File: config.mk
export PLATFORM = ihp-sg13g2
export DESIGN_NAME = int_res_mem_arbiter_flat
export DESIGN_NICKNAME = d
export VERILOG_FILES = /design/src/rtl/int_res_mem_arbiter_if.sv /design/src/rtl/int_res_mem_arbiter.sv /design/src/flat_wrapper.sv
export SDC_FILE = /design/constraint.sdc
export NUM_CORES = 1
export LEC_CHECK = 0
export BUFFER_PORTS_ARGS = -buffer_cell sg13g2_buf_2
export CORE_MARGIN = 20
export CORE_UTILIZATION = 46
export DETAILED_ROUTE_END_ITERATION = 12
export HOLD_SLACK_MARGIN = 0.03
export PLACE_DENSITY = 0.76
export SKIP_CTS_REPAIR_TIMING = 1
export SLEW_MARGIN = 10
export SYNTH_ARGS = -nofsm -noshare
export SYNTH_HDL_FRONTEND = slang
export SYNTH_SLANG_ARGS = --single-unit
File: constraint.sdc
create_clock -name clk -period 1.81 [get_ports clk]
set_clock_uncertainty 0.2 [all_clocks]
set_input_delay 0.362 -clock clk [delete_from_list [all_inputs] [get_ports clk]]
set_output_delay 0.362 -clock clk [all_outputs]
set_load 0.05 [all_outputs]
File: src/rtl/int_res_mem_arbiter_if.sv
// Requester and bank-side signal bundle for the intermediate-result memory arbiter.
// slave = arbiter view, master = requesters plus the CIM banks.
interface int_res_mem_arbiter_if #(
    parameter int NUM_REQ   = 3,
    parameter int NUM_BANKS = 4
);
    logic [NUM_REQ-1:0]              req_i;
    logic [NUM_REQ-1:0]              we_i;
    logic [NUM_REQ-1:0]              width_i;
    logic [NUM_REQ-1:0][15:0]        addr_i;
    logic [NUM_REQ-1:0][29:0]        wdata_i;
    logic [NUM_REQ-1:0]              grant_o;
    logic [NUM_REQ-1:0]              rvalid_o;
    logic [29:0]                     rdata_o;
    logic                            busy_o;
    logic [NUM_BANKS-1:0]            bank_en_o;
    logic                            bank_we_o;
    logic [13:0]                     bank_addr_o;
    logic [14:0]                     bank_wdata_o;
    logic [NUM_BANKS-1:0][14:0]      bank_rdata_i;
    logic                            addr_err_o;

    modport slave (
        input  req_i, we_i, width_i, addr_i, wdata_i, bank_rdata_i,
        output grant_o, rvalid_o, rdata_o, busy_o,
               bank_en_o, bank_we_o, bank_addr_o, bank_wdata_o, addr_err_o
    );

    modport master (
        output req_i, we_i, width_i, addr_i, wdata_i, bank_rdata_i,
        input  grant_o, rvalid_o, rdata_o, busy_o,
               bank_en_o, bank_we_o, bank_addr_o, bank_wdata_o, addr_err_o
    );
endinterface

File: src/rtl/int_res_mem_arbiter.sv
// Round-robin arbiter sharing the banked intermediate-result memory; DOUBLE accesses split into two words.
// Optional range checking is enabled by defining INT_RES_ADDR_CHECK_EN.
module int_res_mem_arbiter #(
    parameter int NUM_REQ    = 3,
    parameter int BANK_WORDS = 14336,
    parameter int NUM_BANKS  = 4
) (
    input  logic                  clk,
    input  logic                  rst,
    int_res_mem_arbiter_if.slave  bus
);
    localparam int   REQ_W        = $clog2(NUM_REQ);
    localparam int   BANK_W       = $clog2(NUM_BANKS);
    localparam logic DOUBLE_WIDTH = 1'b1;

    typedef enum logic [1:0] {IDLE, FIRST, SECOND, RESP} state_t;

    typedef struct packed {
        logic [BANK_W-1:0] bank;
        logic [13:0]       baddr;
        logic              err;
    } dec_t;

    // Threshold compare against each bank base; the highest base passed selects the bank.
    function automatic dec_t decode(input logic [15:0] a);
        dec_t        d;
        logic [16:0] base;
        d.bank = '0;
        base   = '0;
        for (int k = 1; k < NUM_BANKS; k++) begin
            if ({1'b0, a} >= 17'(k * BANK_WORDS)) begin
                d.bank = BANK_W'(k);
                base   = 17'(k * BANK_WORDS);
            end
        end
        d.baddr = 14'({1'b0, a} - base);
`ifdef INT_RES_ADDR_CHECK_EN
        d.err = ({1'b0, a} >= 17'(NUM_BANKS * BANK_WORDS));
`else
        d.err = 1'b0;
`endif
        return d;
    endfunction

    state_t              state_reg, state_next;
    logic [REQ_W-1:0]    ptr_reg;
    logic [REQ_W-1:0]    win_reg;
    logic                we_reg;
    logic                dbl_reg;
    logic [15:0]         addr_reg;
    logic [29:0]         wdata_reg;
    logic [14:0]         hi_reg;
    logic [BANK_W-1:0]   prev_bank_reg;
    logic                prev_err_reg;
    logic [29:0]         rdata_reg;
    logic [NUM_REQ-1:0]  rvalid_reg;
    logic                addr_err_reg;

    logic                any_req;
    logic [REQ_W-1:0]    win_next;
    int                  cand;
    logic                access;
    logic                second_word;
    logic                bank_we;
    logic [14:0]         bank_wdata;
    logic [15:0]         cur_addr;
    dec_t                dec;
    logic [14:0]         rd_word;

    // Search starts just after the last winner, so the previous winner has lowest priority.
    always_comb begin
        any_req  = 1'b0;
        win_next = ptr_reg;
        cand     = 0;
        for (int i = 1; i <= NUM_REQ; i++) begin
            cand = int'(ptr_reg) + i;
            if (cand >= NUM_REQ) begin
                cand = cand - NUM_REQ;
            end
            if (!any_req && bus.req_i[cand[REQ_W-1:0]]) begin
                any_req  = 1'b1;
                win_next = cand[REQ_W-1:0];
            end
        end
    end

    always_ff @(posedge clk) begin
        if (rst) begin
            state_reg <= IDLE;
        end else begin
            state_reg <= state_next;
        end
    end

    always_comb begin
        state_next = state_reg;
        case (state_reg)
            IDLE: begin
                if (any_req) begin
                    state_next = FIRST;
                end
            end
            FIRST: begin
                if (dbl_reg == DOUBLE_WIDTH) begin
                    state_next = SECOND;
                end else if (!we_reg) begin
                    state_next = RESP;
                end else begin
                    state_next = IDLE;
                end
            end
            SECOND: begin
                state_next = we_reg ? IDLE : RESP;
            end
            RESP: begin
                state_next = IDLE;
            end
            default: begin
                state_next = IDLE;
            end
        endcase
    end

    always_comb begin
        access      = 1'b0;
        second_word = 1'b0;
        bank_we     = 1'b0;
        bank_wdata  = '0;
        case (state_reg)
            FIRST: begin
                access  = 1'b1;
                bank_we = we_reg;
                if (we_reg) begin
                    bank_wdata = (dbl_reg == DOUBLE_WIDTH) ? wdata_reg[29:15] : wdata_reg[14:0];
                end
            end
            SECOND: begin
                access      = 1'b1;
                second_word = 1'b1;
                bank_we     = we_reg;
                if (we_reg) begin
                    bank_wdata = wdata_reg[14:0];
                end
            end
            default: begin
                access = 1'b0;
            end
        endcase
    end

    assign cur_addr = second_word ? (addr_reg + 16'd1) : addr_reg;
    assign dec      = decode(cur_addr);

    generate
        for (genvar gi = 0; gi < NUM_BANKS; gi++) begin : g_bank_en
            assign bus.bank_en_o[gi] = access && !dec.err && (dec.bank == BANK_W'(gi));
        end
        for (genvar gi = 0; gi < NUM_REQ; gi++) begin : g_grant
            assign bus.grant_o[gi] = (state_reg == FIRST) && (win_reg == REQ_W'(gi));
        end
    endgenerate

    assign bus.bank_we_o    = bank_we;
    assign bus.bank_wdata_o = bank_wdata;
    assign bus.bank_addr_o  = access ? dec.baddr : 14'd0;
    assign bus.busy_o       = (state_reg != IDLE);

    // Bank data arrives one cycle after the enable, so the bank/err of that access is remembered.
    assign rd_word = prev_err_reg ? 15'd0 : bus.bank_rdata_i[prev_bank_reg];

    always_ff @(posedge clk) begin
        if (rst) begin
            ptr_reg       <= REQ_W'(NUM_REQ - 1);
            win_reg       <= '0;
            we_reg        <= 1'b0;
            dbl_reg       <= 1'b0;
            addr_reg      <= '0;
            wdata_reg     <= '0;
            hi_reg        <= '0;
            prev_bank_reg <= '0;
            prev_err_reg  <= 1'b0;
            rdata_reg     <= '0;
            rvalid_reg    <= '0;
        end else begin
            rvalid_reg    <= '0;
            prev_bank_reg <= dec.bank;
            prev_err_reg  <= dec.err;
            if (state_reg == IDLE && any_req) begin
                win_reg   <= win_next;
                ptr_reg   <= win_next;
                we_reg    <= bus.we_i[win_next];
                dbl_reg   <= bus.width_i[win_next];
                addr_reg  <= bus.addr_i[win_next];
                wdata_reg <= bus.wdata_i[win_next];
            end
            if (state_reg == SECOND && !we_reg) begin
                hi_reg <= rd_word;
            end
            if (state_reg == RESP) begin
                rvalid_reg[win_reg] <= 1'b1;
                rdata_reg <= (dbl_reg == DOUBLE_WIDTH) ? {hi_reg, rd_word}
                                                       : {{15{rd_word[14]}}, rd_word};
            end
        end
    end

`ifdef INT_RES_ADDR_CHECK_EN
    always_ff @(posedge clk) begin
        if (rst) begin
            addr_err_reg <= 1'b0;
        end else if (access && dec.err) begin
            addr_err_reg <= 1'b1;
        end
    end
`else
    assign addr_err_reg = 1'b0;
`endif

    assign bus.rvalid_o   = rvalid_reg;
    assign bus.rdata_o    = rdata_reg;
    assign bus.addr_err_o = addr_err_reg;

endmodule

File: src/flat_wrapper.sv
// flat-port wrapper written by rule: the top's interface ports become plain ports
module int_res_mem_arbiter_flat 
#(
    parameter int NUM_REQ    = 3,
    parameter int BANK_WORDS = 14336,
    parameter int NUM_BANKS  = 4
)
  (clk, rst, bus_req_i, bus_we_i, bus_width_i, bus_addr_i, bus_wdata_i, bus_bank_rdata_i, bus_grant_o, bus_rvalid_o, bus_rdata_o, bus_busy_o, bus_bank_en_o, bus_bank_we_o, bus_bank_addr_o, bus_bank_wdata_o, bus_addr_err_o);
  int_res_mem_arbiter_if #(.NUM_REQ(NUM_REQ), .NUM_BANKS(NUM_BANKS)) bus_i ();
  input  logic clk;
  input  logic rst;
  input wire logic [$bits(bus_i.req_i)-1:0] bus_req_i;
  input wire logic [$bits(bus_i.we_i)-1:0] bus_we_i;
  input wire logic [$bits(bus_i.width_i)-1:0] bus_width_i;
  input wire logic [$bits(bus_i.addr_i)-1:0] bus_addr_i;
  input wire logic [$bits(bus_i.wdata_i)-1:0] bus_wdata_i;
  input wire logic [$bits(bus_i.bank_rdata_i)-1:0] bus_bank_rdata_i;
  output wire logic [$bits(bus_i.grant_o)-1:0] bus_grant_o;
  output wire logic [$bits(bus_i.rvalid_o)-1:0] bus_rvalid_o;
  output wire logic [$bits(bus_i.rdata_o)-1:0] bus_rdata_o;
  output wire logic [$bits(bus_i.busy_o)-1:0] bus_busy_o;
  output wire logic [$bits(bus_i.bank_en_o)-1:0] bus_bank_en_o;
  output wire logic [$bits(bus_i.bank_we_o)-1:0] bus_bank_we_o;
  output wire logic [$bits(bus_i.bank_addr_o)-1:0] bus_bank_addr_o;
  output wire logic [$bits(bus_i.bank_wdata_o)-1:0] bus_bank_wdata_o;
  output wire logic [$bits(bus_i.addr_err_o)-1:0] bus_addr_err_o;
  assign bus_i.req_i = bus_req_i;
  assign bus_i.we_i = bus_we_i;
  assign bus_i.width_i = bus_width_i;
  assign bus_i.addr_i = bus_addr_i;
  assign bus_i.wdata_i = bus_wdata_i;
  assign bus_i.bank_rdata_i = bus_bank_rdata_i;
  assign bus_grant_o = bus_i.grant_o;
  assign bus_rvalid_o = bus_i.rvalid_o;
  assign bus_rdata_o = bus_i.rdata_o;
  assign bus_busy_o = bus_i.busy_o;
  assign bus_bank_en_o = bus_i.bank_en_o;
  assign bus_bank_we_o = bus_i.bank_we_o;
  assign bus_bank_addr_o = bus_i.bank_addr_o;
  assign bus_bank_wdata_o = bus_i.bank_wdata_o;
  assign bus_addr_err_o = bus_i.addr_err_o;
  int_res_mem_arbiter #(.NUM_REQ(NUM_REQ), .BANK_WORDS(BANK_WORDS), .NUM_BANKS(NUM_BANKS)) u_core (.clk(clk), .rst(rst), .bus(bus_i));
endmodule
File: ihp-sg13g2_excerpts/config.mk
# From ihp-sg13g2/config.mk (excerpt)
# The design's config.mk overrides what is set with ?=.
export DONT_USE_CELLS += \
sg13g2_lgcp_1 \
sg13g2_sighold \
sg13g2_slgcp_1 \
sg13g2_dfrbp_2
export IO_PLACER_V ?= Metal2
export IO_PLACER_H ?= Metal3
export MIN_ROUTING_LAYER    ?= Metal2
export MAX_ROUTING_LAYER    ?= Metal5
File: ihp-sg13g2_excerpts/tech.lef
# From ihp-sg13g2/lef/sg13g2_tech.lef (excerpt)
LAYER Metal2
  TYPE ROUTING ;
  DIRECTION VERTICAL ;
  PITCH 0.48 ;
  WIDTH 0.20 ;
END Metal2
LAYER Metal3
  TYPE ROUTING ;
  DIRECTION HORIZONTAL ;
  PITCH 0.42 ;
  WIDTH 0.20 ;
END Metal3
LAYER Metal4
  TYPE ROUTING ;
  DIRECTION VERTICAL ;
  PITCH 0.48 ;
  WIDTH 0.20 ;
END Metal4
LAYER Metal5
  TYPE ROUTING ;
  DIRECTION HORIZONTAL ;
  PITCH 0.42 ;
  WIDTH 0.20 ;
END Metal5
# From ihp-sg13g2/lef/sg13g2_stdcell.lef (excerpt)
SITE CoreSite
  CLASS CORE ;
  SIZE 0.48 BY 3.78 ;
END CoreSite
File: ihp-sg13g2_excerpts/setRC.tcl
# From ihp-sg13g2/setRC.tcl (excerpt)
# Resistance in kohm and capacitance in pF, per um of wire. Final timing uses extracted values instead.
set_layer_rc -layer Metal2 -resistance 2.53519E-03 -capacitance 1.69121E-04
set_layer_rc -layer Metal3 -resistance 1.54329E-03 -capacitance 1.82832E-04
set_layer_rc -layer Metal4 -resistance 6.31424E-04 -capacitance 1.66454E-04
set_layer_rc -layer Metal5 -resistance 6.84051E-04 -capacitance 8.57431E-05
set_wire_rc -signal -resistance 2.07259E-03 -capacitance 1.73072E-04
set_wire_rc -clock -resistance 2.48603E-03 -capacitance 1.44812E-04
File: ihp-sg13g2_excerpts/cells.lib
/* Excerpt of the cell library that the flow read, with its values unchanged. Cells: for some kinds
   of gate, the type with the most instances after synthesis of run 1. It also covers part of the
   worst setup path after synthesis of run 1. Delay tables are given for some arcs of that path, cut
   to the rows and columns near its slews and loads. Of an arc's conditions, only those that set its
   delay on the path are kept. Everything else is left out. */
/* ihp-sg13g2/lib/sg13g2_stdcell_typ_1p20V_25C.lib */
library (sg13g2_stdcell_typ_1p20V_25C) {
  delay_model : table_lookup;
  capacitive_load_unit (1,pf);
  leakage_power_unit : "1pW";
  time_unit : "1ns";
  voltage_unit : "1V";
  nom_temperature : 25;
  nom_voltage : 1.2;
  operating_conditions (sg13g2_stdcell_typ_1p20V_25C) {
    process : 1;
    temperature : 25;
    voltage : 1.2;
  }
  lu_table_template (TIMING_DELAY_7x7ds1) {
    variable_1 : input_net_transition;
    variable_2 : total_output_net_capacitance;
  }
  cell (sg13g2_a21oi_1) {
    area : 9.072;
    cell_leakage_power : 114.477;
    pin (Y) {
      direction : "output";
      function : "!((A1*A2)+B1)";
      max_capacitance : 0.3;
    }
    pin (A1) {
      direction : "input";
      capacitance : 0.00301392;
      rise_capacitance : 0.00298592;
      fall_capacitance : 0.00304192;
    }
    pin (A2) {
      direction : "input";
      capacitance : 0.00304949;
      rise_capacitance : 0.00309582;
      fall_capacitance : 0.00300316;
    }
    pin (B1) {
      direction : "input";
      capacitance : 0.00287829;
      rise_capacitance : 0.0029488;
      fall_capacitance : 0.00280779;
    }
  }
  cell (sg13g2_a221oi_1) {
    area : 14.5152;
    pin (Y) {
      direction : "output";
      function : "!((A1*A2)+(B1*B2)+C1)";
      max_capacitance : 0.3;
      timing () {
        related_pin : "A2";
        timing_sense : negative_unate;
        timing_type : combinational;
        when : "(A1 * B1 * !B2 * !C1)";
        cell_rise (TIMING_DELAY_7x7ds1) {
          index_1 ("0.0186, 0.0966");
          index_2 ("0.001, 0.0234, 0.039");
          values ( \
            "0.118621, 0.318279, 0.455509", \
            "0.148888, 0.349803, 0.48724" \
          );
        }
      }
    }
    pin (A1) {
      direction : "input";
      capacitance : 0.00296655;
      rise_capacitance : 0.00294125;
      fall_capacitance : 0.00299185;
    }
    pin (A2) {
      direction : "input";
      capacitance : 0.00300247;
      rise_capacitance : 0.00305076;
      fall_capacitance : 0.00295419;
    }
    pin (B1) {
      direction : "input";
      capacitance : 0.00292453;
      rise_capacitance : 0.00291621;
      fall_capacitance : 0.00293285;
    }
    pin (B2) {
      direction : "input";
      capacitance : 0.00302059;
      rise_capacitance : 0.00308525;
      fall_capacitance : 0.00295594;
    }
    pin (C1) {
      direction : "input";
      capacitance : 0.0028559;
      rise_capacitance : 0.00293337;
      fall_capacitance : 0.00277843;
    }
  }
  cell (sg13g2_buf_8) {
    area : 23.5872;
    pin (X) {
      direction : "output";
      function : "A";
      max_capacitance : 2.4;
      timing () {
        related_pin : "A";
        timing_sense : positive_unate;
        timing_type : combinational;
        cell_rise (TIMING_DELAY_7x7ds1) {
          index_1 ("0.0186, 0.0966, 0.174");
          index_2 ("0.001, 0.1872");
          values ( \
            "0.0558704, 0.128711", \
            "0.0936785, 0.167695", \
            "0.118276, 0.194256" \
          );
        }
      }
    }
    pin (A) {
      direction : "input";
      capacitance : 0.00856578;
      rise_capacitance : 0.00870885;
      fall_capacitance : 0.00842272;
    }
  }
  cell (sg13g2_dfrbpq_1) {
    area : 48.9888;
    cell_leakage_power : 510.516;
    pin (Q) {
      direction : "output";
      function : "IQ";
      max_capacitance : 0.3;
      timing () {
        related_pin : "CLK";
        timing_sense : non_unate;
        timing_type : rising_edge;
        cell_rise (TIMING_DELAY_7x7ds1) {
          index_1 ("0.0186, 0.0966");
          index_2 ("0.001, 0.0234");
          values ( \
            "0.156312, 0.221556", \
            "0.193883, 0.259702" \
          );
        }
      }
    }
    pin (CLK) {
      direction : "input";
      capacitance : 0.00276968;
      rise_capacitance : 0.00296935;
      fall_capacitance : 0.00253673;
    }
    pin (D) {
      direction : "input";
      capacitance : 0.00141962;
      rise_capacitance : 0.00140953;
      fall_capacitance : 0.00142972;
    }
    pin (RESET_B) {
      direction : "input";
      capacitance : 0.00508666;
      rise_capacitance : 0.00509659;
      fall_capacitance : 0.00507838;
    }
    ff (IQ,IQN) {
      clear : "RESET_B'";
      clocked_on : "CLK";
      next_state : "D";
    }
  }
  cell (sg13g2_mux2_1) {
    area : 18.144;
    pin (X) {
      direction : "output";
      function : "(!S*A0)+(S*A1)";
      max_capacitance : 0.3;
      timing () {
        related_pin : "S";
        timing_sense : negative_unate;
        timing_type : combinational;
        when : "(A0 * !A1)";
        cell_fall (TIMING_DELAY_7x7ds1) {
          index_1 ("0.174, 0.3294");
          index_2 ("0.001, 0.0234");
          values ( \
            "0.193266, 0.259153", \
            "0.223782, 0.289763" \
          );
        }
      }
    }
    pin (A0) {
      direction : "input";
      capacitance : 0.00278055;
      rise_capacitance : 0.00282301;
      fall_capacitance : 0.00273808;
    }
    pin (A1) {
      direction : "input";
      capacitance : 0.00288461;
      rise_capacitance : 0.0029269;
      fall_capacitance : 0.00284232;
    }
    pin (S) {
      direction : "input";
      capacitance : 0.00505031;
      rise_capacitance : 0.00509659;
      fall_capacitance : 0.00500403;
    }
  }
  cell (sg13g2_nand2_1) {
    area : 7.2576;
    cell_leakage_power : 81.2456;
    pin (Y) {
      direction : "output";
      function : "!(A*B)";
      max_capacitance : 0.3;
    }
    pin (A) {
      direction : "input";
      capacitance : 0.00288593;
      rise_capacitance : 0.00292764;
      fall_capacitance : 0.00284422;
    }
    pin (B) {
      direction : "input";
      capacitance : 0.00297812;
      rise_capacitance : 0.00309603;
      fall_capacitance : 0.0028602;
    }
  }
  cell (sg13g2_nand3_1) {
    area : 9.072;
    pin (Y) {
      direction : "output";
      function : "!(A*B*C)";
      max_capacitance : 0.3;
      timing () {
        related_pin : "A";
        timing_sense : negative_unate;
        timing_type : combinational;
        cell_fall (TIMING_DELAY_7x7ds1) {
          index_1 ("0.0186, 0.0966");
          index_2 ("0.001, 0.0234, 0.039");
          values ( \
            "0.0439296, 0.180243, 0.273306", \
            "0.0694206, 0.217081, 0.310674" \
          );
        }
      }
    }
    pin (A) {
      direction : "input";
      capacitance : 0.00287977;
      rise_capacitance : 0.00291574;
      fall_capacitance : 0.0028438;
    }
    pin (B) {
      direction : "input";
      capacitance : 0.00300949;
      rise_capacitance : 0.00311491;
      fall_capacitance : 0.00290407;
    }
    pin (C) {
      direction : "input";
      capacitance : 0.00297917;
      rise_capacitance : 0.00310025;
      fall_capacitance : 0.00285809;
    }
  }
  cell (sg13g2_nor2_1) {
    area : 7.2576;
    cell_leakage_power : 82.9235;
    pin (Y) {
      direction : "output";
      function : "!(A+B)";
      max_capacitance : 0.3;
    }
    pin (A) {
      direction : "input";
      capacitance : 0.00304068;
      rise_capacitance : 0.00301218;
      fall_capacitance : 0.00306918;
    }
    pin (B) {
      direction : "input";
      capacitance : 0.00291906;
      rise_capacitance : 0.00299277;
      fall_capacitance : 0.00284534;
    }
  }
  cell (sg13g2_or4_1) {
    area : 14.5152;
    pin (X) {
      direction : "output";
      function : "(A+B+C+D)";
      max_capacitance : 0.3;
      timing () {
        related_pin : "A";
        timing_sense : positive_unate;
        timing_type : combinational;
        cell_fall (TIMING_DELAY_7x7ds1) {
          index_1 ("0.0186, 0.0966");
          index_2 ("0.001, 0.0234");
          values ( \
            "0.186325, 0.273292", \
            "0.21251, 0.299456" \
          );
        }
      }
    }
    pin (A) {
      direction : "input";
      capacitance : 0.00258785;
      rise_capacitance : 0.00260102;
      fall_capacitance : 0.00257468;
    }
    pin (B) {
      direction : "input";
      capacitance : 0.00249715;
      rise_capacitance : 0.00253225;
      fall_capacitance : 0.00246206;
    }
    pin (C) {
      direction : "input";
      capacitance : 0.00246439;
      rise_capacitance : 0.00251537;
      fall_capacitance : 0.00241342;
    }
    pin (D) {
      direction : "input";
      capacitance : 0.00238229;
      rise_capacitance : 0.00248657;
      fall_capacitance : 0.00227801;
    }
  }
}
== The excerpt's cells in the synthesized netlist of run 1 ==
{| class="wikitable"
|+ Instances and area
! cell !! count !! total area (um^2)
|-
| dfrbpq_1 || 103 || 5045.8
|-
| nand2_1 || 82 || 595.1
|-
| nor2_1 || 79 || 573.4
|-
| a21oi_1 || 71 || 644.1
|-
| mux2_1 || 51 || 925.3
|-
| a221oi_1 || 51 || 740.3
|-
| nand3_1 || 10 || 90.7
|-
| buf_8 || 7 || 165.1
|-
| or4_1 || 1 || 14.5
|-
| other types (26) || 258 || 2820.7
|-
| total || 713 || 11615.1
|}

== Cell delays on the worst setup path before layout of run 1 ==
OpenSTA, ideal clock, no wires.

* Path type: reg2out
* Clock arrival at the launching flip-flop: 0.0000 ns

{| class="wikitable"
|+ Arcs
! cell !! arc !! edge in and out !! input transition (ns) !! load capacitance (pF) !! arc delay (ns) !! output arrival (ns)
|-
| dfrbpq_1 || CLK to Q || rise to rise || 0.0000 || 0.0087 || 0.1698 || 0.1698
|-
| buf_8 || A to X || rise to rise || 0.0467 || 0.0199 || 0.0769 || 0.2467
|-
| nand3_1 || A to Y || rise to fall || 0.0248 || 0.0036 || 0.0615 || 0.3082
|-
| buf_4 || A to X || fall to fall || 0.0605 || 0.0221 || 0.0973 || 0.4055
|-
| or4_1 || A to X || fall to fall || 0.0330 || 0.0080 || 0.2184 || 0.6240
|-
| a221oi_1 || A2 to Y || fall to rise || 0.0581 || 0.0139 || 0.2491 || 0.8731
|-
| mux2_1 || S to X || rise to fall || 0.2404 || 0.0030 || 0.2120 || 1.0852
|-
| a221oi_1 || A2 to Y || fall to rise || 0.0362 || 0.0060 || 0.1698 || 1.2550
|-
| nand3_1 || B to Y || rise to fall || 0.1436 || 0.0060 || 0.1237 || 1.3786
|-
| a21oi_2 || A2 to Y || fall to rise || 0.0871 || 0.0500 || 0.2241 || 1.6027
|}

* Arrival: 1.6027 ns
* Required time: 1.2480 ns
* Path slack: -0.3547 ns

==> metrics.txt, run 1 <==
H-tree levels 4; worst path required time 1.25 ns; slew margin rel. between 80% and 90%; # DRC 0; violated checks max-fanout violations, negative setup slack; Total Wirelength approximately 33000 µm; Inst Count DP 1172; core area ~25000 µm²; final hold slack 0.0494 ns; most frequent cells in the layout buf_2 (272), buf_1 (122), tiehi (103); vias around 6800; first-pass GRT wire length 48100 µm; initial antenna violation count 0; Inserted Clock Buffers 17; Routed WL per cell 27.3 µm; # Taps 0; Top Ports 281; Final Non-Filler Cells ~1200; setup violators final 30; crit path capture type output port; number of max-cap violations 0; clk buf depth 2; top cell type's share of synthesized area 43.4%; top post-synthesis cells by area dfrbpq_1 (43%), mux2_1 (8.0%), a221oi_1 (6.4%), a21oi_1 (5.5%), nand2_1 (5.1%); Worst EP arrival around 1.9 ns; Port Buffers around 280; Final Util approximately 70%; post-route setup slack -0.617 ns; actual slew at the worst max-slew pin about 0.4 ns; crit path max-delay cell type or4_2; pins over their slew limit 0; Static Leak a little under 600 nW; routability cong. ~0.64; Post-DRT Antenna Nets 0; largest stage delay on the critical path around 0.28 ns; CTS tree done; Max IR drop VDD between 0.015 and 0.02 V; Design Power a little under 9 mW; die area 39600 µm²; vias in the first global route around 7000; Synth warnings 1; GRT overflow 0; Syn Area/Cell 16.3 µm²; pin count of the biggest net entering global routing 17; Worst Path Max Fanout 4; status complete, but fails checks; post-synthesis cell area 11600 µm²; most common cell after layout, fill and taps aside buf_2; nets roughly 1400; clk root buf buf_8; P per Cell Area between 500 and 600 nW/µm²; clock sink count between 100 and 150; # diodes 0; filler cell count about 1200; First-pass DRT Iterations 4; initial drt markers 340; flop2flop setup slack ~0.10 ns; Crit Path Class reg -> out; Clock Pin Slew Worst Setup and Hold Paths ~0.030 ns; Yosys cell types 35; Worst Hold Class in -> reg; highest clock rate around 0.4 GHz; Hold Violations, Final 0; Syn-to-layout area delta 46.2%; Seq/Total Area, Yosys between 40% and 50%; post-detail-place hpwl 27300 µm; die height slightly below 200 µm; pins over their fanout limit 1; share of layout cells above drive strength 1 between 30% and 40%; Critical Path, Cell by Cell nand3b_1 -> buf_2 -> or4_2 -> buf_1 -> a22oi_1 -> and2_2 -> xnor2_1 -> nand3_1 -> a21oi_2 -> buf_8; Post-Syn Instances between 700 and 800; vias per inst 5.61; Initial Utilization between 40% and 50%; predominant post-synthesis flop cell dfrbpq_1; Total Routing Usage GR a little over a tenth; final worst-path cycle share 134%; crit path launch type flip-flop; fin crit period 2.43 ns; row count 41; Synth area leader dfrbpq_1; synthesis-stage register bit count 103; RSZ-0062 raised after global routing true; Die W roughly 200 µm; clock latency on the worst-skew pair approximately 0.30 ns
==> report_power, final <==
group,internal [mW],switching [mW]
clock,1.34,0.676
sequential,3.61,0.160
combinational,1.35,1.59
total,6.30,2.43
==> cells by family after synthesis <==
logic type | count (synthesis) | share of synthesized area [%]
flip-flops | 103 | 43.4
AND/OR/NAND/NOR | 274 | 19.4
XOR/XNOR | 17 | 2.12
multiplexers | 66 | 12.9
buffers and inverters | 87 | 6.53
AO/OA/AOI/OAI | 164 | 15.5
other | 2 | 0.125
==> metal layers <==
layer,track usage [%],wire (µm),vias up
Metal1,-,-,3562
Metal2,27.0,17900,3103
Metal3,17.1,14400,138
Metal4,0.0679,821,4
Metal5,0,27,-
==> cell type report <==
cell class              instances  area, µm²  area share (%)
clock buffers                  17        749            4.41
clock inverters                 9       49.0           0.288
inverters                      10       54.4           0.320
multi-input cells             521       5900            34.7
flip-flops and latches        103       5050            29.7
tie cells                     104        755            4.44
repair buffers                450       4430            26.1
==> worst max-delay path: cells and delay by family, from the launching register on <==
kind | cells | cell delay (ns)
AO/OA/AOI/OAI | 2 | 0.25
XOR/XNOR | 1 | 0.11
flip-flops | 1 | 0.17
buffers and inverters | 3 | 0.32
AND/OR/NAND/NOR | 4 | 0.71
==> metrics by stage <==
stage | TNS (ns) | setup slack, ns | area (µm²)
after detailed placement | -2.41 | -0.281 | 15600
after CTS | -9.71 | -0.618 | 16400
final | -7.76 | -0.617 | 17000
after floorplan | -0.512 | -0.290 | 12400
after global routing | -11.86 | -0.754 | 17000
after global placement | -0.764 | -0.234 | 15600
==> synthesized netlist by cell type, types with 3 or more instances <==
| cell | instances |
|---|---|
| mux4_1 | 15 |
| buf_4 | 3 |
| a221oi_1 | 51 |
| or2_1 | 3 |
| inv_1 | 10 |
| o21ai_1 | 23 |
| and2_1 | 5 |
| nor2b_1 | 18 |
| nor3_1 | 58 |
| xnor2_1 | 11 |
| xor2_1 | 6 |
| nand2_1 | 82 |
| a21oi_1 | 71 |
| buf_8 | 7 |
| mux2_1 | 51 |
| nand3_1 | 10 |
| buf_2 | 5 |
| nand2b_1 | 6 |
| a22oi_1 | 17 |
| dfrbpq_1 | 103 |
| nor2_1 | 79 |
| buf_1 | 62 |
| nand4_1 | 3 |
| nand3b_1 | 3 |
==> final timing paths <==
kind | startpoint | endpoint | cells past startpoint
worst max-delay path | u_core.state_reg[0]$_SDFFE_PP0P_ | bus_bank_addr_o[13] | 10
worst min register to register | u_core.hi_reg[4]$_SDFFE_PP0P_ | u_core.hi_reg[4]$_SDFFE_PP0P_ | 2
worst min-delay path | rst | u_core.wdata_reg[1]$_SDFFE_PP0P_ | 2
worst max register to register | u_core.ptr_reg[1]$_SDFFE_PP1P_ | u_core.addr_reg[3]$_SDFFE_PP0P_ | 8
(Power assumes the default switching activity.)
==> inputs of run 2 (changes only) <==
- REMOVE_ABC_BUFFERS: unset -> 1
- SETUP_SLACK_MARGIN: unset -> 0.3
==> run 2 against run 1 <==
  * The flow still finishes with violations (max-fanout violations, negative setup slack)
  * Cell area increased by 7.5%
  * Clock power about the same
  * Clock-buffer cell count unchanged
  * Sequential share of layout area decreased by 2.1 points
  * Setup slack improved by 0.10 ns
  * Via count increased by 1.5%
  * Fmax increased by 4.4%
  * Routed wire length increased by 5.2%
  * Highest routed layer unchanged
==> metrics.txt, run 2 (synthesis gave the netlist of run 1 again) <==
status complete, but fails checks; violated checks max-fanout violations, negative setup slack; crit path launch type flip-flop; clock sink count ~100; clk buf depth 2; vias 6908; share of layout cells above drive strength 1 34.3%; # Taps 0; Worst Hold Class in -> reg; vias per inst ~5.5; pins over their fanout limit 1; routed length on Metal3 approximately 15000 µm; fin crit period between 2 and 2.5 ns; row count 41; final hold slack just under 0.08 ns; routability cong. between 0.6 and 0.7; switching pwr approximately 2.5 mW; clock latency on the worst-skew pair around 0.3 ns; flop2flop setup slack approximately 0.080 ns; clk root buf buf_8; GRT overflow 0; Inserted Clock Buffers 17; Crit Path Class reg -> out; H-tree levels 4; RSZ-0062 raised after global routing true; WL Metal4 ~790 µm; RR Endpoint u_core.wdata_reg[0]$_SDFFE_PP0P_; worst r2r src u_core.ptr_reg[1]$_SDFFE_PP1P_; die height ~200 µm; number of max-cap violations 0; Final Util approximately three quarters; Critical Path End bus_bank_addr_o[12]; post-detail-place hpwl 27000 µm; pins over their slew limit 0; nets 1450; crit path capture type output port; combinational fraction of design power 37.7%; P per Cell Area 507 nW/µm²; CTS tree done; highest clock rate around 0.43 GHz; final worst-path cycle share 128%; Routed WL per cell ~28 µm; Initial Utilization between 40% and 50%; initial drt markers about 370; worst reg2reg path depth 10; initial antenna violation count 0; actual slew at the worst max-slew pin ~0.33 ns; Top Ports around 280; post-route setup slack -0.514 ns; pin count of the biggest net entering global routing 17; die area 39600 µm²; filler cell count roughly 1100; Die W 199 µm; Syn-to-layout area delta 57.2%; worst path required time 1.25 ns; clock network fraction of total power between 20 and 25%; most frequent cells in the layout buf_2 (273), buf_1 (119), tiehi (103); first-pass GRT wire length roughly 48000 µm; Hold Violations, Final 0; First-pass DRT Iterations 5; WL Metal2 ~19000 µm; # DRC 0; Static Leak 559 nW; sequential share of power around two fifths; Post-DRT Antenna Nets 0; setup TNS -5.27 ns; most common cell after layout, fill and taps aside buf_2; Switching Fraction between 20% and 30%; # diodes 0; setup violators final 29; Max IR drop VDD ~0.014 V; vias in the first global route roughly 6900; crit path launch u_core.state_reg[0]$_SDFFE_PP0P_; core area roughly 25000 µm²; Total Routing Usage GR 10.7%; slew margin rel. ~87%; Port Buffers about 280; Worst EP arrival ~1.8 ns; WHS Path Cells 2; Clock Pin Slew Worst Setup and Hold Paths 0.03 ns; Total Wirelength between 30000 and 40000 µm; Internal between 6 and 7 mW; Worst Path Max Fanout 3
[run 2: cell count changes in the layout (fill, tap and decap cells not counted), moves of 3 or more]
cell	delta
buf_1	-3
buf_16	+18
buf_8	+16
nor3_1	-3
nor3_2	+3
[run 2: through the flow]
stage	worst slack, ns	power [mW]	cell area, µm²	instances
after CTS	-0.642	8.55	16500	1214
after global placement	-0.285	6.49	15700	1186
final	-0.514	9.26	18300	1248
after floorplan	-3.11	5.48	11700	738
after global routing	-0.652	9.64	18300	1248
after detailed placement	-0.436	6.53	15700	1188
[run 2: per-layer routing]
layer | up-vias | share of wire, % | global-route usage (%)
Metal5 | - | 0.017 | 0
Metal1 | 3626 | - | -
Metal2 | 3127 | 53 | 26.0
Metal4 | 2 | 2.3 | 0.0566
Metal3 | 153 | 44 | 17.7
[run 2: area by class of cell]
type	instances	area [µm²]	share of cell area [%]
Timing Repair Buffer	484	5640	30.9
Sequential cell	103	5050	27.7
Inverter	10	54.4	0.298
Clock inverter	9	49.0	0.268
Tie cell	104	755	4.13
Clock buffer	17	749	4.10
Multi-Input combinational cell	521	5960	32.6
[run 2: how the worst min path moves through the flow]
stage | slack, ns | startpoint | end
finish | 0.08 | rst | u_core.bus.rvalid_o[1]$_SDFF_PP0_
global route | 0.07 | rst | u_core.bus.rvalid_o[1]$_SDFF_PP0_
detailed placement | 0.09 | u_core.bus.rdata_o[8]$_SDFFE_PP0P_ | u_core.bus.rdata_o[8]$_SDFFE_PP0P_
CTS | 0.06 | rst | u_core.bus.rvalid_o[1]$_SDFF_PP0_
floorplan | 0.07 | u_core.hi_reg[14]$_SDFFE_PP0P_ | u_core.hi_reg[14]$_SDFFE_PP0P_
global placement | 0.08 | u_core.bus.rdata_o[8]$_SDFFE_PP0P_ | u_core.bus.rdata_o[8]$_SDFFE_PP0P_
[run 2: power groups by stage]
stage	clock network [mW]	logic (mW)	registers [mW]
floorplan	0	1.56	3.92
global placement	0	2.72	3.78
detailed placement	0	2.75	3.79
CTS	2.03	2.76	3.76
global route	2.12	3.74	3.79
finish	2.01	3.49	3.76
[run 2: critical path: stages (launching register included)]
cell and delay, ns:
dfrbpq_1 0.18, nand3b_1 0.12, buf_2 0.11, or4_2 0.27
buf_8 0.10, a22oi_1 0.11, and2_2 0.15, nand3_1 0.10
xnor2_1 0.13, nor2_2 0.09, buf_8 0.10
==> inputs of run 3 (changes only) <==
- ABC_AREA: unset -> 1
==> run 3 against run 2 <==
  * The flow still finishes with violations (max-fanout violations, negative setup slack)
  * Synthesized cell count up 22%
  * Sequential power up 11%
  * Routed wire length up 4.0%
  * Register-to-register slack worse by 0.35 ns
  * Largest cell class unchanged
  * Largest power group is now combinational cells
==> metrics.txt, run 3 <==
GRT overflow 0; crit path capture type output port; crit path max-delay cell type dfrbpq_2; setup violators final 50; slew margin rel. around nine tenths; Clock Pin Slew Worst Setup and Hold Paths about 0.03 ns; post-route setup slack -1.08 ns; top post-synthesis cells by area dfrbpq_1 (43%), a21oi_1 (13%), o21ai_1 (9.1%), nand2b_1 (7.6%), nand3_1 (4.6%); most frequent cell after synthesis a21oi_1; RR Endpoint u_core.prev_bank_reg[0]$_SDFF_PP0_; Port Buffers around 280; top cell type's share of synthesized area 43.4%; largest stage delay on the critical path roughly 0.19 ns; clock sink count 103; worst reg2reg path depth 16; initial antenna violation count 0; flop2flop setup slack -0.27 ns; Top Ports approximately 280; RSZ-0062 raised after global routing true; Die W between 150 and 200 µm; Post-Syn Instances a little under 900; status complete, but fails checks; Seq/Total Area, Yosys a little over two fifths; dpl cell area between 15000 and 20000 µm²; # DRC 0; die height slightly below 200 µm; CTS tree done; Syn Area/Cell between 10 and 15 µm²; Commonest cells post-synth a21oi_1 (169), o21ai_1 (116), dfrbpq_1 (103); First-pass DRT Iterations 4; Worst EP arrival between 2 and 2.5 ns; worst path required time around 1.3 ns; vias per inst between 5 and 6; Initial Utilization between 40% and 50%; pins over their slew limit 0; Worst Hold Endpoint u_core.wdata_reg[8]$_SDFFE_PP0P_; clk root buf buf_8; CP most frequent cell nor3_2; violated checks max-fanout violations, negative setup slack; highest clock rate ~0.35 GHz; clock latency on the worst-skew pair approximately 0.30 ns; final worst-path cycle share 160%; fin crit period about 2.9 ns; Routed WL per cell ~25 µm; pins over their fanout limit 1; setup TNS -10.72 ns; nets approximately 1600; vias 7787; Synth area leader dfrbpq_1; initial drt markers 539; number of max-cap violations 0; P per Cell Area about 800 nW/µm²; Hold Violations, Final 0; share of layout cells above drive strength 1 around 34%; pin count of the biggest net entering global routing 17; worst r2r src u_core.state_reg[0]$_SDFFE_PP0P_; actual slew at the worst max-slew pin around 0.24 ns; vias in the first global route 7551; most frequent cells in the layout buf_2 (271), buf_1 (142), a21oi_1 (121); H-tree levels 4; most common cell after layout, fill and taps aside buf_2; predominant post-synthesis flop cell dfrbpq_1; crit path launch type flip-flop; post-detail-place hpwl roughly 28000 µm; Total Routing Usage GR ~11%; Max IR drop VDD approximately 0.018 V; Crit Path Class reg -> out; Static Leak between 500 and 600 nW; Worst Hold Class in -> reg; synthesis-stage register bit count ~100; # Taps 0; row count 41; Inserted Clock Buffers 17; core area 24500 µm²; Post-DRT Antenna Nets 0; WHS Path Cells 3; Critical Path, Cell by Cell inv_4 -> nand3_1 -> nor3_2 -> nand4_1 -> nor3_2 -> nand4_1 -> buf_4 -> nor3_2 -> nand3_1 -> nand2_2 -> nand3_1 -> buf_4 -> nand2_1 -> nand2_1 -> and3_1 -> nor3_2 -> buf_2; Worst Path Max Fanout 4; die area 39600 µm²; clk buf depth 2; Final Cell Area about 19000 µm²; Hold Startpoint bus_wdata_i[68]; post-synthesis cell area around 12000 µm²; final hold slack between 0.07 and 0.08 ns; routability cong. 0.628; Synth warnings 1; Syn-to-layout area delta 61.5%; # diodes 0; first-pass GRT wire length approximately 50000 µm; Yosys cell types 27; Total Wirelength around 36000 µm
## run 3: changes by cell type after synthesis, sizes merged, moves of 15 or more
cell    before  now
nor3        59   21
nand2b       6   98
nand3       10   59
inv         10   68
nor2        79   49
mux4        15    0
o21ai       23  116
mux2        51    1
a221oi      51   14
nor2b       18    2
a21oi       72  170
## run 3: how the worst max path moves through the flow
stage                                          start                          endpoint  slack, ns  cells past startpoint
CTS                 u_core.state_reg[0]$_SDFFE_PP0P_               bus_bank_addr_o[13]      -1.05                     19
floorplan             u_core.win_reg[0]$_SDFFE_PP0P_  u_core.addr_reg[10]$_SDFFE_PP0P_      -1.76                      9
global route        u_core.state_reg[0]$_SDFFE_PP0P_               bus_bank_addr_o[12]      -1.25                     19
detailed placement  u_core.state_reg[0]$_SDFFE_PP0P_               bus_bank_addr_o[13]      -0.72                     19
finish              u_core.state_reg[0]$_SDFFE_PP0P_               bus_bank_addr_o[12]      -1.08                     17
global placement    u_core.state_reg[0]$_SDFFE_PP0P_               bus_bank_addr_o[13]      -0.64                     20
## run 3: metal layers
metal   part of all wire [%]  GRT usage [%]  vias to the layer above  wire length [µm]
Metal1                     -              -                     4048                 -
Metal2                    52           27.2                     3465             18700
Metal3                    44           18.0                      274             15800
Metal4                   4.8          0.362                        0              1730
Metal5                     0              0                        -                 0
## run 3: power by group
group | total, mW | switching, mW | internal (mW)
clock | 2.03 | 0.689 | 1.34
sequential | 4.19 | 0.226 | 3.96
combinational | 8.77 | 4.39 | 4.38
## run 3: cells by family after synthesis
| group | count (synthesis) | share of synthesized area (%) |
|---|---|---|
| flops | 103 | 43.4 |
| simple gates | 307 | 22.8 |
| other cells | 2 | 0.125 |
| compound gates | 316 | 25.6 |
| buf+inv | 140 | 7.77 |
| xor+xnor | 1 | 0.125 |
| mux | 1 | 0.156 |
## run 3: final cells by class
class	count	area, µm²
Timing Repair Buffer	501	5690
Tie cell	104	755
Fill cell	1027	5770
Clock buffer	17	749
Sequential cell	103	5050
Clock inverter	9	49.0
Multi-Input combinational cell	625	6090
Inverter	68	401
## run 3: metrics by stage
step	power (mW)	utilization, %	setup WS, ns	std cells
2_1_floorplan	7.46	-	-1.76	900
3_3_place_gp	10.3	65.9	-0.643	1367
3_5_place_dp	10.4	66.0	-0.719	1368
4_1_cts	12.5	69.2	-1.05	1394
5_1_grt	15.7	76.5	-1.25	1427
6_report	15.0	76.5	-1.08	1427
## run 3: critical path: cells and delay by family (launching register included)
kind,cells,cell delay (ns)
buffers and inverters,4,0.42
DFF,1,0.19
and+or+nand+nor,13,1.41
